### config.mk
export PLATFORM = ihp-sg13g2
export DESIGN_NAME = instr_fetch_unit
export DESIGN_NICKNAME = d
export VERILOG_FILES = /design/src/rtl/instr_fetch_unit.sv
export SDC_FILE = /design/constraint.sdc
export NUM_CORES = 1
export LEC_CHECK = 0
export ABC_AREA = 1
export BUFFER_PORTS_ARGS = -buffer_cell sg13g2_buf_2
export CAP_MARGIN = 20
export CORE_MARGIN = 17
export CORE_UTILIZATION = 35
export CTS_CLUSTER_SIZE = 5
export DETAILED_ROUTE_END_ITERATION = 12
export HOLD_SLACK_MARGIN = 0.12
export PLACE_DENSITY = 0.73
export SKIP_LAST_GASP = 1
export SLEW_MARGIN = 20
export SYNTH_ARGS = -nofsm -noshare
export SYNTH_HDL_FRONTEND = slang
export SYNTH_SLANG_ARGS = --single-unit
### constraint.sdc
create_clock -name clk -period 2.3 [get_ports clk]
set_input_delay 0.345 -clock clk [delete_from_list [all_inputs] [get_ports clk]]
set_output_delay 0.345 -clock clk [all_outputs]
set_load 0.005 [all_outputs]
### src/rtl/instr_fetch_unit.sv
// instr_fetch_unit: multi-cycle fetch stage that reads imem, holds one instruction under valid/ready, and handles redirects and HALT.
module instr_fetch_unit #(
    parameter int ADDR_W = 32,
    parameter logic [ADDR_W-1:0] RESET_PC = '0,
    parameter int PC_STEP = 4,
    parameter logic [5:0] HALT_OP = 6'd63
) (
    input  logic              clk,
    input  logic              reset,
    output logic              imem_req,
    output logic [ADDR_W-1:0] imem_addr,
    input  logic [31:0]       imem_rdata,
    input  logic              redirect,
    input  logic [ADDR_W-1:0] redirect_pc,
    input  logic              ready,
    output logic              instr_valid,
    output logic [5:0]        op_code,
    output logic [4:0]        rs,
    output logic [4:0]        rt,
    output logic [15:0]       imm,
    output logic [10:0]       func_code,
    output logic [25:0]       target,
    output logic [ADDR_W-1:0] pc_out,
    output logic              halted
);
    typedef enum logic [1:0] {REQ, WAIT, HOLD, HALT} state_t;
    state_t state, state_nx;
    logic [ADDR_W-1:0] pc, pc_nx;
    logic [31:0] ir;
    logic run;
    logic is_halt;
    // run keeps the first request off the bus until one edge after reset release
    assign imem_req    = run && state == REQ;
    assign imem_addr   = imem_req ? pc : '0;
    assign instr_valid = state == HOLD;
    assign halted      = state == HALT;
    assign is_halt     = op_code == HALT_OP;
    assign op_code     = ir[31:26];
    assign rs          = ir[25:21];
    assign rt          = ir[20:16];
    assign imm         = ir[15:0];
    assign func_code   = ir[10:0];
    assign target      = ir[25:0];
    always_comb begin
        state_nx = state;
        pc_nx    = pc;
        if (redirect) begin
            state_nx = REQ;
            pc_nx    = redirect_pc & ~ADDR_W'(3);
        end else begin
            case (state)
                REQ:     state_nx = run ? WAIT : REQ;
                WAIT:    state_nx = HOLD;
                HOLD: begin
                    state_nx = ready ? (is_halt ? HALT : REQ) : HOLD;
                    pc_nx    = (ready && !is_halt) ? pc + ADDR_W'(PC_STEP) : pc;
                end
                default: state_nx = HALT;
            endcase
        end
    end
    always_ff @(posedge clk or negedge reset) begin
        if (!reset) begin
            state  <= REQ;
            pc     <= RESET_PC;
            run    <= 1'b0;
            ir     <= '0;
            pc_out <= '0;
        end else begin
            state <= state_nx;
            pc    <= pc_nx;
            run   <= 1'b1;
            if (state == WAIT && !redirect) begin
                ir     <= imem_rdata;
                pc_out <= pc;
            end
        end
    end
endmodule

==> results of run 1 <==
-- path summary, 6_finish.rpt --
kind,slack (ns),from,cells after the start,to
min,0.22,redirect_pc[2],3,pc[2]$_DFFE_PN0P_
max,0.06,pc[4]$_DFFE_PN0P_,16,pc[31]$_DFFE_PN0P_
max in group asynchronous,1.45,reset,3,ir[24]$_DFFE_PN0P_
min reg2reg,0.29,pc_out[27]$_DFFE_PN0P_,2,pc_out[27]$_DFFE_PN0P_
max reg2reg,0.06,pc[4]$_DFFE_PN0P_,16,pc[31]$_DFFE_PN0P_
min in group asynchronous,0.30,reset,1,pc[24]$_DFFE_PN0P_
-- power by group --
part | internal (mW) | switching, mW
clock | 1.04 | 0.483
combinational | 0.477 | 0.388
sequential | 2.72 | 0.162
total | 4.23 | 1.03
-- per-stage QoR --
step	utilization, %	power (mW)
2_1_floorplan	-	3.24
3_3_place_gp	44.2	3.75
3_5_place_dp	44.2	3.78
4_1_cts	47.6	5.31
5_1_grt	48.0	5.48
6_report	48.0	5.27
-- cell usage in the layout, fill, tap and decap left out, drive strengths merged, types with 4 or more instances in the layout --
cell | synthesis | final
a22oi | 13 | 13
o21ai | 39 | 39
buf | 63 | 282
nor2 | 50 | 50
nand3 | 29 | 29
inv | 43 | 44
nor3 | 10 | 10
nand2 | 91 | 91
dfrbpq | 95 | 95
mux2 | 32 | 32
xnor2 | 5 | 5
tielo | 1 | 4
nand4 | 6 | 6
a21oi | 9 | 9
-- final cells by class --
cell class              count  area, um2  area share [%]
clock buffers              17        749            6.93
clock inverters             1       5.44          0.0504
inverters                  43        238            2.20
multi-input cells         292       2820            26.1
flip-flops and latches     95       4660            43.1
tie cells                   5       36.3           0.336
repair buffers            265       2300            21.3
-- tightest hold or removal path: stages --
cell and delay, ns:
buf_2 0.06, inv_1 0.03, o21ai_1 0.05
-- per-layer routing --
metal   vias to the layer above  global-route usage (%)  routed length, um
Metal4                        0                       0                126
Metal3                       24                    12.0               8910
Metal5                        -                       0                  0
Metal1                     2100                       -                  -
Metal2                     1776                    17.6              10200
-- cell families (layout without fill, tap and decap cells) --
| group | count (synthesis) | count (layout) | share of synthesized area (%) |
|---|---|---|---|
| multiplexers | 32 | 32 | 7.09 |
| buffers and inverters | 106 | 326 | 8.61 |
| AND/OR/NAND/NOR | 191 | 191 | 18.9 |
| other | 2 | 5 | 0.177 |
| flip-flops | 95 | 95 | 56.8 |
| AO/OA/AOI/OAI | 64 | 64 | 7.57 |
| XOR/XNOR | 5 | 5 | 0.886 |
-- state kept, by name (all words and copies together), names as in the netlist --
| name | count |
|---|---|
| pc | 30 |
| state | 2 |
| ir | 32 |
| run | 1 |
| pc_out | 30 |
-- timing repair --
action / CTS / global route
hold buffers: 0 / 0
resized for setup: 0 / 5
setup buffers: 2 / 12
pin swaps: 2 / 10
hold endpoints to repair: 0 / 0
setup endpoints to repair: 2 / 7
==> out/metrics.yaml, run 1 <==
detail-route-antenna-nets: 0
path_clk_slew_ns: 0.03
clockRootBuffer: "buf_8"
die_area_mm2: 0.0350
crit_arrival_ns: 2.42
clock_sinks: 95
critPathSlowestCell: "dfrbpq_1"
synth-seq-cells: 95
diodes: 0
synth.largest_area_cell: "dfrbpq_1"
slew_headroom_pct: 86.2
drv_fanout: 1
syn-instance-count: 495
cp_max_fo: 4
yosysUniqueCellTypes: 23
fillers: 1338
maxSlewViolCount: 0
fin_setup_tns_ns: 0
cts_made_buffers: 17
syn_to_final_growth_pct: 31.9
wire_per_inst_um: 26.8
grt_max_degree: 17
p_leak_nw: 800
peakVddDrop_uv: 3880
ioPinCount: 204
fin_skew_ns: 0.00418
core_mm2: 0.0225
vias_per_cell: 5.43
grt_pass1_vias: 4160
hold_viol_final: 0
hold_ws_ns: 0.218
drc: 0
port_buffers: 197
htree_levels: 4
end_kind: "flop"
synth_top_area_share_pct: 56.8
nWellTaps: 0
nets: 787
yosysMostFrequentCell: "dfrbpq_1"
insertion_delay_ns: 0.30
path_cells: "nand3_1 -> nor3_2 -> nand4_1 -> buf_2 -> nor3_2 -> nand4_1 -> nor3_2 -> nand4_1 -> nor3_2 -> nand4_1 -> buf_2 -> nor3_2 -> nand3_1 -> nand2_1 -> nand3_1 -> nand2_1"
synth_area_leaders: "dfrbpq_1 (57%), nand2_1 (8.0%), mux2_1 (7.1%)"
period_minus_slack_ns: 2.24
routed_wl_mm: 19.3
rsz0062_at_grt: "true"
violations: "fanout limit"
rows: 39
worstMarginPinSlew_ns: 0.345
layout-drive-gt1-share_pct: 32.5
seq_area_frac_synth_pct: 56.8
fin_ws_ns: 0.0596
max_freq_mhz: 446
clockBufferDepth: 2
finalSetupViolCount: 0
netlist_area_mm2: 0.00819
overflow: 0
dp_worst_setup_slack_ns: -0.0165
power.density_mw_per_mm2: 487
cpMostUsedCell: "nor3_2"
status: "finished, violations left"
initial_utilization_pct: 36.4
vias: 3900
grt.total_usage_pct: 7.24
instances_no_fill: 718
period_share_pct: 97.4
cts_tree: "built"
ys.flop_type: "dfrbpq_1"
min_path_type: "input port to flop"
required_ns: 2.48
antenna_found_initial: 0
place_inst: 686
die_x_um: 187
worst-path-buf-inv: 2
chipHeight_um: 187
avgSynthCellArea_um2: 16.6
routabilityCongestion: 0.531
cpLargestDelayFamily: "simple AND/OR/NAND/NOR gates"
yosys-top-cells-count: "dfrbpq_1 (95), nand2_1 (90), buf_1 (61)"
start_kind: "flop"
critPathKind: "flop to flop"
slowest_delay_ns: 0.18
grt_pass1_wl_mm: 28.5
firstDrtPassIters: 4
drv_cap: 0
dr.first_iter.drc_count: 156
final_cell_area_mm2: 0.0108
dp_hpwl_mm: 15.8
yosys_warnings: 1
dpl-instance-area_mm2: 0.00994
Note: power is estimated with default switching activity, not from simulation.
==> run 2, diff against run 1 <==
BUFFER_PORTS_ARGS = -buffer_cell sg13g2_buf_4   (was -buffer_cell sg13g2_buf_2)
==> run 2 against run 1 <==
Effect of this change:
- sequential share of layout area shrank 4.0 points
- count of clock-buffer cells in the layout is the same
- clock power is essentially flat
- total power grew 5.9%
- cell count shrank 0.28%
- the run ends with fanout limit, setup timing unresolved
==> out/metrics.yaml, run 2 (same netlist as run 1, synthesis figures left out) <==
insertion_delay_ns: 0.30  # about the same
grt.total_usage_pct: 7.76  # +0.52 points
cts_tree: "built"
period_minus_slack_ns: 2.32  # +0.0775 ns
dr.first_iter.drc_count: 173  # +11%
clockRootBuffer: "buf_8"
nWellTaps: 0  # unchanged
fin_skew_ns: 0.0142  # +0.00999 ns
final_cell_area_mm2: 0.0119  # +10%
die_area_mm2: 0.0350  # unchanged
dp_worst_setup_slack_ns: -0.107  # -0.0906 ns
antenna_found_initial: 0  # unchanged
nets: 785  # -0.25%
holdCritStartpoint: "redirect_pc[2]"
place_inst: 685  # -0.15%
routabilityCongestion: 0.532  # +0.23%
cp_max_fo: 4  # unchanged
status: "finished, violations left"
grt_pass1_vias: 4170  # +0.24%
chipHeight_um: 187  # unchanged
reg.largest.list: "ir (32), pc (30), pc_out (30)"
wire_per_inst_um: 28.7  # +6.8%
grt_pass1_wl_mm: 30.4  # +6.8%
clock_sinks: 95  # unchanged
timing.rr.start: "pc[3]$_DFFE_PN0P_"
layout-drive-gt1-share_pct: 33.0  # +0.51 points
drv_cap: 0  # unchanged
overflow: 0  # unchanged
firstDrtPassIters: 4  # unchanged
maxSlewViolCount: 0  # unchanged
period_share_pct: 101  # +3.4 points
violations: "fanout limit, setup timing"
layout_commonest_cell: "buf_4"
drv_fanout: 1  # unchanged
path_clk_slew_ns: 0.03  # about the same
core_mm2: 0.0225  # unchanged
routed_wl_mm: 20.5  # +6.6%
htree_levels: 4  # unchanged
ioPinCount: 204  # unchanged
layout_common_cells: "buf_4 (198), dfrbpq_1 (95), nand2_1 (89), buf_1 (55), nor2_1 (48)"
peakVddDrop_uv: 6620  # +71%
power_mw: 5.58  # +5.9%
end_kind: "flop"
power.density_mw_per_mm2: 469  # -3.8%
hold_end: "pc[2]$_DFFE_PN0P_"
drc: 0  # unchanged
grt_max_degree: 17  # unchanged
fin_setup_tns_ns: -0.0457  # -0.0457 ns
r2r_end: "pc[29]$_DFFE_PN0P_"
rows: 39  # unchanged
instances_no_fill: 716  # -0.28%
slew_headroom_pct: 86.1  # -0.17 points
start_kind: "flop"
max_freq_mhz: 431  # -3.3%
r2r_slack_ns: -0.02  # -0.08 ns
worstMarginPinSlew_ns: 0.349  # +0.00432 ns
critPathKind: "flop to flop"
die_x_um: 187  # unchanged
dpl-instance-area_mm2: 0.0110  # +11%
p_leak_nw: 765  # -4.4%
required_ns: 2.46  # -0.02 ns
vias: 3994  # +2.4%
reg2regPathDepth: 16  # unchanged
hold_buffers: 0  # unchanged
min_path_type: "input port to flop"
diodes: 0  # unchanged
clockBufferDepth: 2  # unchanged
largest-register: "ir"
rsz0062_at_grt: "true"
finalCoreUtilization_pct: 52.9  # +4.9 points
fin_ws_ns: -0.0179  # -0.0775 ns
vias_per_cell: 5.58  # +2.7%
hold_viol_final: 0  # unchanged
dp_hpwl_mm: 16.8  # +6.3%
syn_to_final_growth_pct: 45.2
port_buffers: 197  # unchanged
finalSetupViolCount: 3  # +3
largest_reg_flops: 32  # unchanged
hold_path_depth: 3  # unchanged
cts_made_buffers: 17  # unchanged
hold_ws_ns: 0.225  # +0.00689 ns
initial_utilization_pct: 36.4  # unchanged
detail-route-antenna-nets: 0  # unchanged
crit_arrival_ns: 2.47  # +0.05 ns
-- run 2: cell types whose count changed in the layout (fill, tap and decap cells not counted) --
cell / before / now
buf_2: 203 / 8
buf_8: 1 / 3
buf_1: 61 / 55
buf_4: 1 / 198
dfrbpq_2: 1 / 0
dfrbpq_1: 94 / 95
-- run 2: power breakdown --
group,total [mW],internal [mW],switching [mW]
sequential,2.91,2.72,0.191
clock,1.52,1.04,0.482
combinational,1.15,0.738,0.411
total,5.58,4.50,1.08
-- run 2: routing by layer --
layer	routed length, um	up-vias	track usage [%]	share of wire, %
Metal3	9090	67	12.2	44
Metal2	11200	1835	19.6	54
Metal1	-	2090	-	-
Metal4	290	2	0	1.4
Metal5	5	-	0	0.024
-- run 2: timing repair --
action / 4_1_cts / 5_1_grt
setup buffers: 2 / 11
gates resized for setup: 0 / 5
pin swaps: 2 / 8
endpoints found under the setup margin: 5 / 8
-- run 2: how the worst max path moves through the flow --
stage,start,end,slack [ns],depth (start not counted)
3_5_place_dp,pc[3]$_DFFE_PN0P_,pc[31]$_DFFE_PN0P_,-0.11,15
3_3_place_gp,pc[3]$_DFFE_PN0P_,pc[28]$_DFFE_PN0P_,0.02,17
2_1_floorplan,pc[2]$_DFFE_PN0P_,pc[28]$_DFFE_PN0P_,0.06,16
6_report,pc[3]$_DFFE_PN0P_,pc[29]$_DFFE_PN0P_,-0.02,16
5_1_grt,pc[3]$_DFFE_PN0P_,pc[29]$_DFFE_PN0P_,-0.29,16
4_1_cts,pc[3]$_DFFE_PN0P_,pc[31]$_DFFE_PN0P_,0.007,16
-- run 2: critical path: stages, from the launching register on --
cell and delay, ns:
dfrbpq_1 0.20, nand3_1 0.12, nor3_2 0.13, nand4_1 0.13
buf_2 0.12, nor3_2 0.12, nand4_1 0.19, nor3_2 0.16
nand4_1 0.19, nor3_2 0.16, nand4_1 0.13, buf_2 0.13
nor2_2 0.08, nand2_2 0.06, nor2_2 0.07, a21oi_1 0.08
o21ai_1 0.10
-- run 2: layout make-up --
class,count,area [um2]
tie cells,5,36.3
repair buffers,263,3390
inverters,43,238
clock buffers,17,749
fillers,1255,10600
multi-input cells,292,2820
clock inverters,1,5.44
flip-flops and latches,95,4650
==> run 3, diff against run 2 <==
CELL_PAD_IN_SITES_DETAIL_PLACEMENT = 0   (was unset)
CELL_PAD_IN_SITES_GLOBAL_PLACEMENT = 1   (was unset)
CORE_UTILIZATION = 34   (was 35)
PLACE_DENSITY = 0.85   (was 0.73)
==> run 3 against run 2 <==
Effect of this change:
- the flow finishes with violations (fanout limit)
- final area is 0.41% lower
- combinational power barely moved
- worst hold slack worse by 0.020 ns
- flip-flop and latch count stayed put
- sequential share of layout area rose by 0.18 points
- worst setup slack better by 0.16 ns
- clock skew down 0.0054 ns
- clock power hardly changed
- critical endpoint is now pc[30]$_DFFE_PN0P_
- die area grew 2.4%
- highest routed layer is now Metal4
==> out/metrics.yaml, run 3 (same netlist as run 1, synthesis figures left out) <==
cts_tree: "built"
period_minus_slack_ns: 2.16  # -0.160 ns
min_path_type: "input port to flop"
finalSetupViolCount: 0  # -3
largest_reg_flops: 32  # unchanged
nets: 784  # -0.13%
vias_per_cell: 5.54  # -0.66%
crit_arrival_ns: 2.34  # -0.13 ns
insertion_delay_ns: 0.30  # about the same
grt_max_degree: 17  # unchanged
drv_fanout: 1  # unchanged
hold_path_depth: 2  # -1
ioPinCount: 204  # unchanged
r2r_end: "pc[30]$_DFFE_PN0P_"
hold_buffers: 0  # unchanged
worstMarginPinSlew_ns: 0.353  # +0.00399 ns
status: "finished, violations left"
htree_levels: 4  # unchanged
syn_to_final_growth_pct: 44.6
die_area_mm2: 0.0358  # +2.4%
wire_per_inst_um: 28.7  # +0.18%
grt_pass1_vias: 4241  # +1.7%
layout_common_cells: "buf_4 (198), dfrbpq_1 (94), nand2_1 (90), buf_1 (60), nor2_1 (48)"
die_x_um: 189  # +1.2%
layout_commonest_cell: "buf_4"
antenna_found_initial: 0  # unchanged
peakVddDrop_uv: 12400  # +87%
port_buffers: 197  # unchanged
drc: 0  # unchanged
start_kind: "flop"
r2r_slack_ns: 0.14  # +0.16 ns
required_ns: 2.48  # +0.02 ns
diodes: 0  # unchanged
reg.largest.list: "ir (32), pc (30), pc_out (30)"
vias: 3962  # -0.80%
cp_max_fo: 4  # unchanged
clock_sinks: 95  # unchanged
period_share_pct: 93.8  # -7.0 points
dr.first_iter.drc_count: 166  # -4.0%
routabilityCongestion: 0.533  # about the same
rows: 40  # +2.6%
layout-drive-gt1-share_pct: 32.2  # -0.79 points
firstDrtPassIters: 4  # unchanged
detail-route-antenna-nets: 0  # unchanged
critPathKind: "flop to flop"
overflow: 0  # unchanged
nWellTaps: 0  # unchanged
rsz0062_at_grt: "true"
reg2regPathDepth: 16  # unchanged
end_kind: "flop"
crit_path_end: "pc[30]$_DFFE_PN0P_"
slew_headroom_pct: 85.9  # -0.16 points
p_leak_nw: 820  # +7.3%
timing.rr.start: "pc[4]$_DFFE_PN0P_"
chipHeight_um: 189  # +1.2%
ff_latch_area_mm2: 0.00466  # about the same
grt_pass1_wl_mm: 31.1  # +2.5%
violations: "fanout limit"
cts_made_buffers: 17  # unchanged
drv_cap: 0  # unchanged
initial_utilization_pct: 35.1  # -1.4 points
power.density_mw_per_mm2: 470  # +0.25%
startpoint: "pc[4]$_DFFE_PN0P_"
largest-register: "ir"
routed_wl_mm: 20.6  # about the same
fin_skew_ns: 0.00874  # -0.00543 ns
maxSlewViolCount: 0  # unchanged
hold_viol_final: 0  # unchanged
dp_hpwl_mm: 17.0  # +0.98%
path_clk_slew_ns: 0.03  # about the same
finalCoreUtilization_pct: 50.7  # -2.2 points
multi_input_area_mm2: 0.00282  # -0.13%
power_mw: 5.57  # -0.16%
clockRootBuffer: "buf_8"
clockBufferDepth: 2  # unchanged
fillers: 1328  # +5.8%
grt.total_usage_pct: 7.73  # -0.027 points
max_freq_mhz: 463  # +7.4%
core_mm2: 0.0234  # +3.9%
run 3: what timing repair did:
item,CTS,global route
setup endpoints to repair,5,6
endpoints found under the hold margin,0,0
setup buffers,6,6
pin swaps,7,14
gates resized for setup,0,3
run 3: power breakdown:
group / switching (mW) / internal (mW)
Combinational: 0.402 / 0.734
Clock: 0.484 / 1.04
Sequential: 0.193 / 2.72
run 3: metrics by stage:
stage	hold WS (ns)	std cells	instance area, um2	TNS [ns]	setup slack (ns)
floorplan	0.276	498	8220	0	0.0612
global placement	0.282	685	11000	-0.0158	-0.00892
detailed placement	0.286	685	11000	-0.461	-0.125
CTS	0.186	709	11800	0	0.0242
global route	0.184	715	11800	-0.164	-0.0635
finish	0.204	715	11800	0	0.142
run 3: metal layers:
metal | up-vias | share of wire [%] | wire, um | global-route usage (%)
Metal1 | 2092 | - | - | -
Metal2 | 1815 | 53 | 10900 | 18.8
Metal3 | 55 | 46 | 9400 | 12.8
Metal4 | 0 | 1.4 | 278 | 0
Metal5 | - | 0 | 0 | 0
run 3: cell type report:
cell class / instances / area share, %
clock buffers: 17 / 6.32
tie cells: 5 / 0.306
flip-flops and latches: 95 / 39.3
repair buffers: 262 / 28.2
multi-input cells: 292 / 23.8
inverters: 43 / 2.01
clock inverters: 1 / 0.0459
run 3: critical path, stage by stage, from the launching register on:
cell and delay (ns):
dfrbpq_1 0.18, nand3_1 0.12, nor3_2 0.11, nand4_1 0.11
buf_2 0.11, nor3_2 0.15, nand4_1 0.18, nor3_2 0.11
nand4_1 0.16, nor3_2 0.12, nand4_1 0.12, buf_4 0.11
nor3_2 0.13, nand3_1 0.14, buf_1 0.10, nand3_1 0.04
nand2_1 0.05
run 3: worst min path at each step:
| stage | from | end | slack (ns) |
|---|---|---|---|
| 2_1_floorplan | pc_out[10]$_DFFE_PN0P_ | pc_out[10]$_DFFE_PN0P_ | 0.28 |
| 5_1_grt | imem_rdata[19] | ir[19]$_DFFE_PN0P_ | 0.18 |
| 3_5_place_dp | pc_out[18]$_DFFE_PN0P_ | pc_out[18]$_DFFE_PN0P_ | 0.29 |
| 4_1_cts | redirect | state[1]$_DFF_PN0_ | 0.19 |
| 6_report | redirect | state[1]$_DFF_PN0_ | 0.20 |
| 3_3_place_gp | pc_out[11]$_DFFE_PN0P_ | pc_out[11]$_DFFE_PN0P_ | 0.28 |
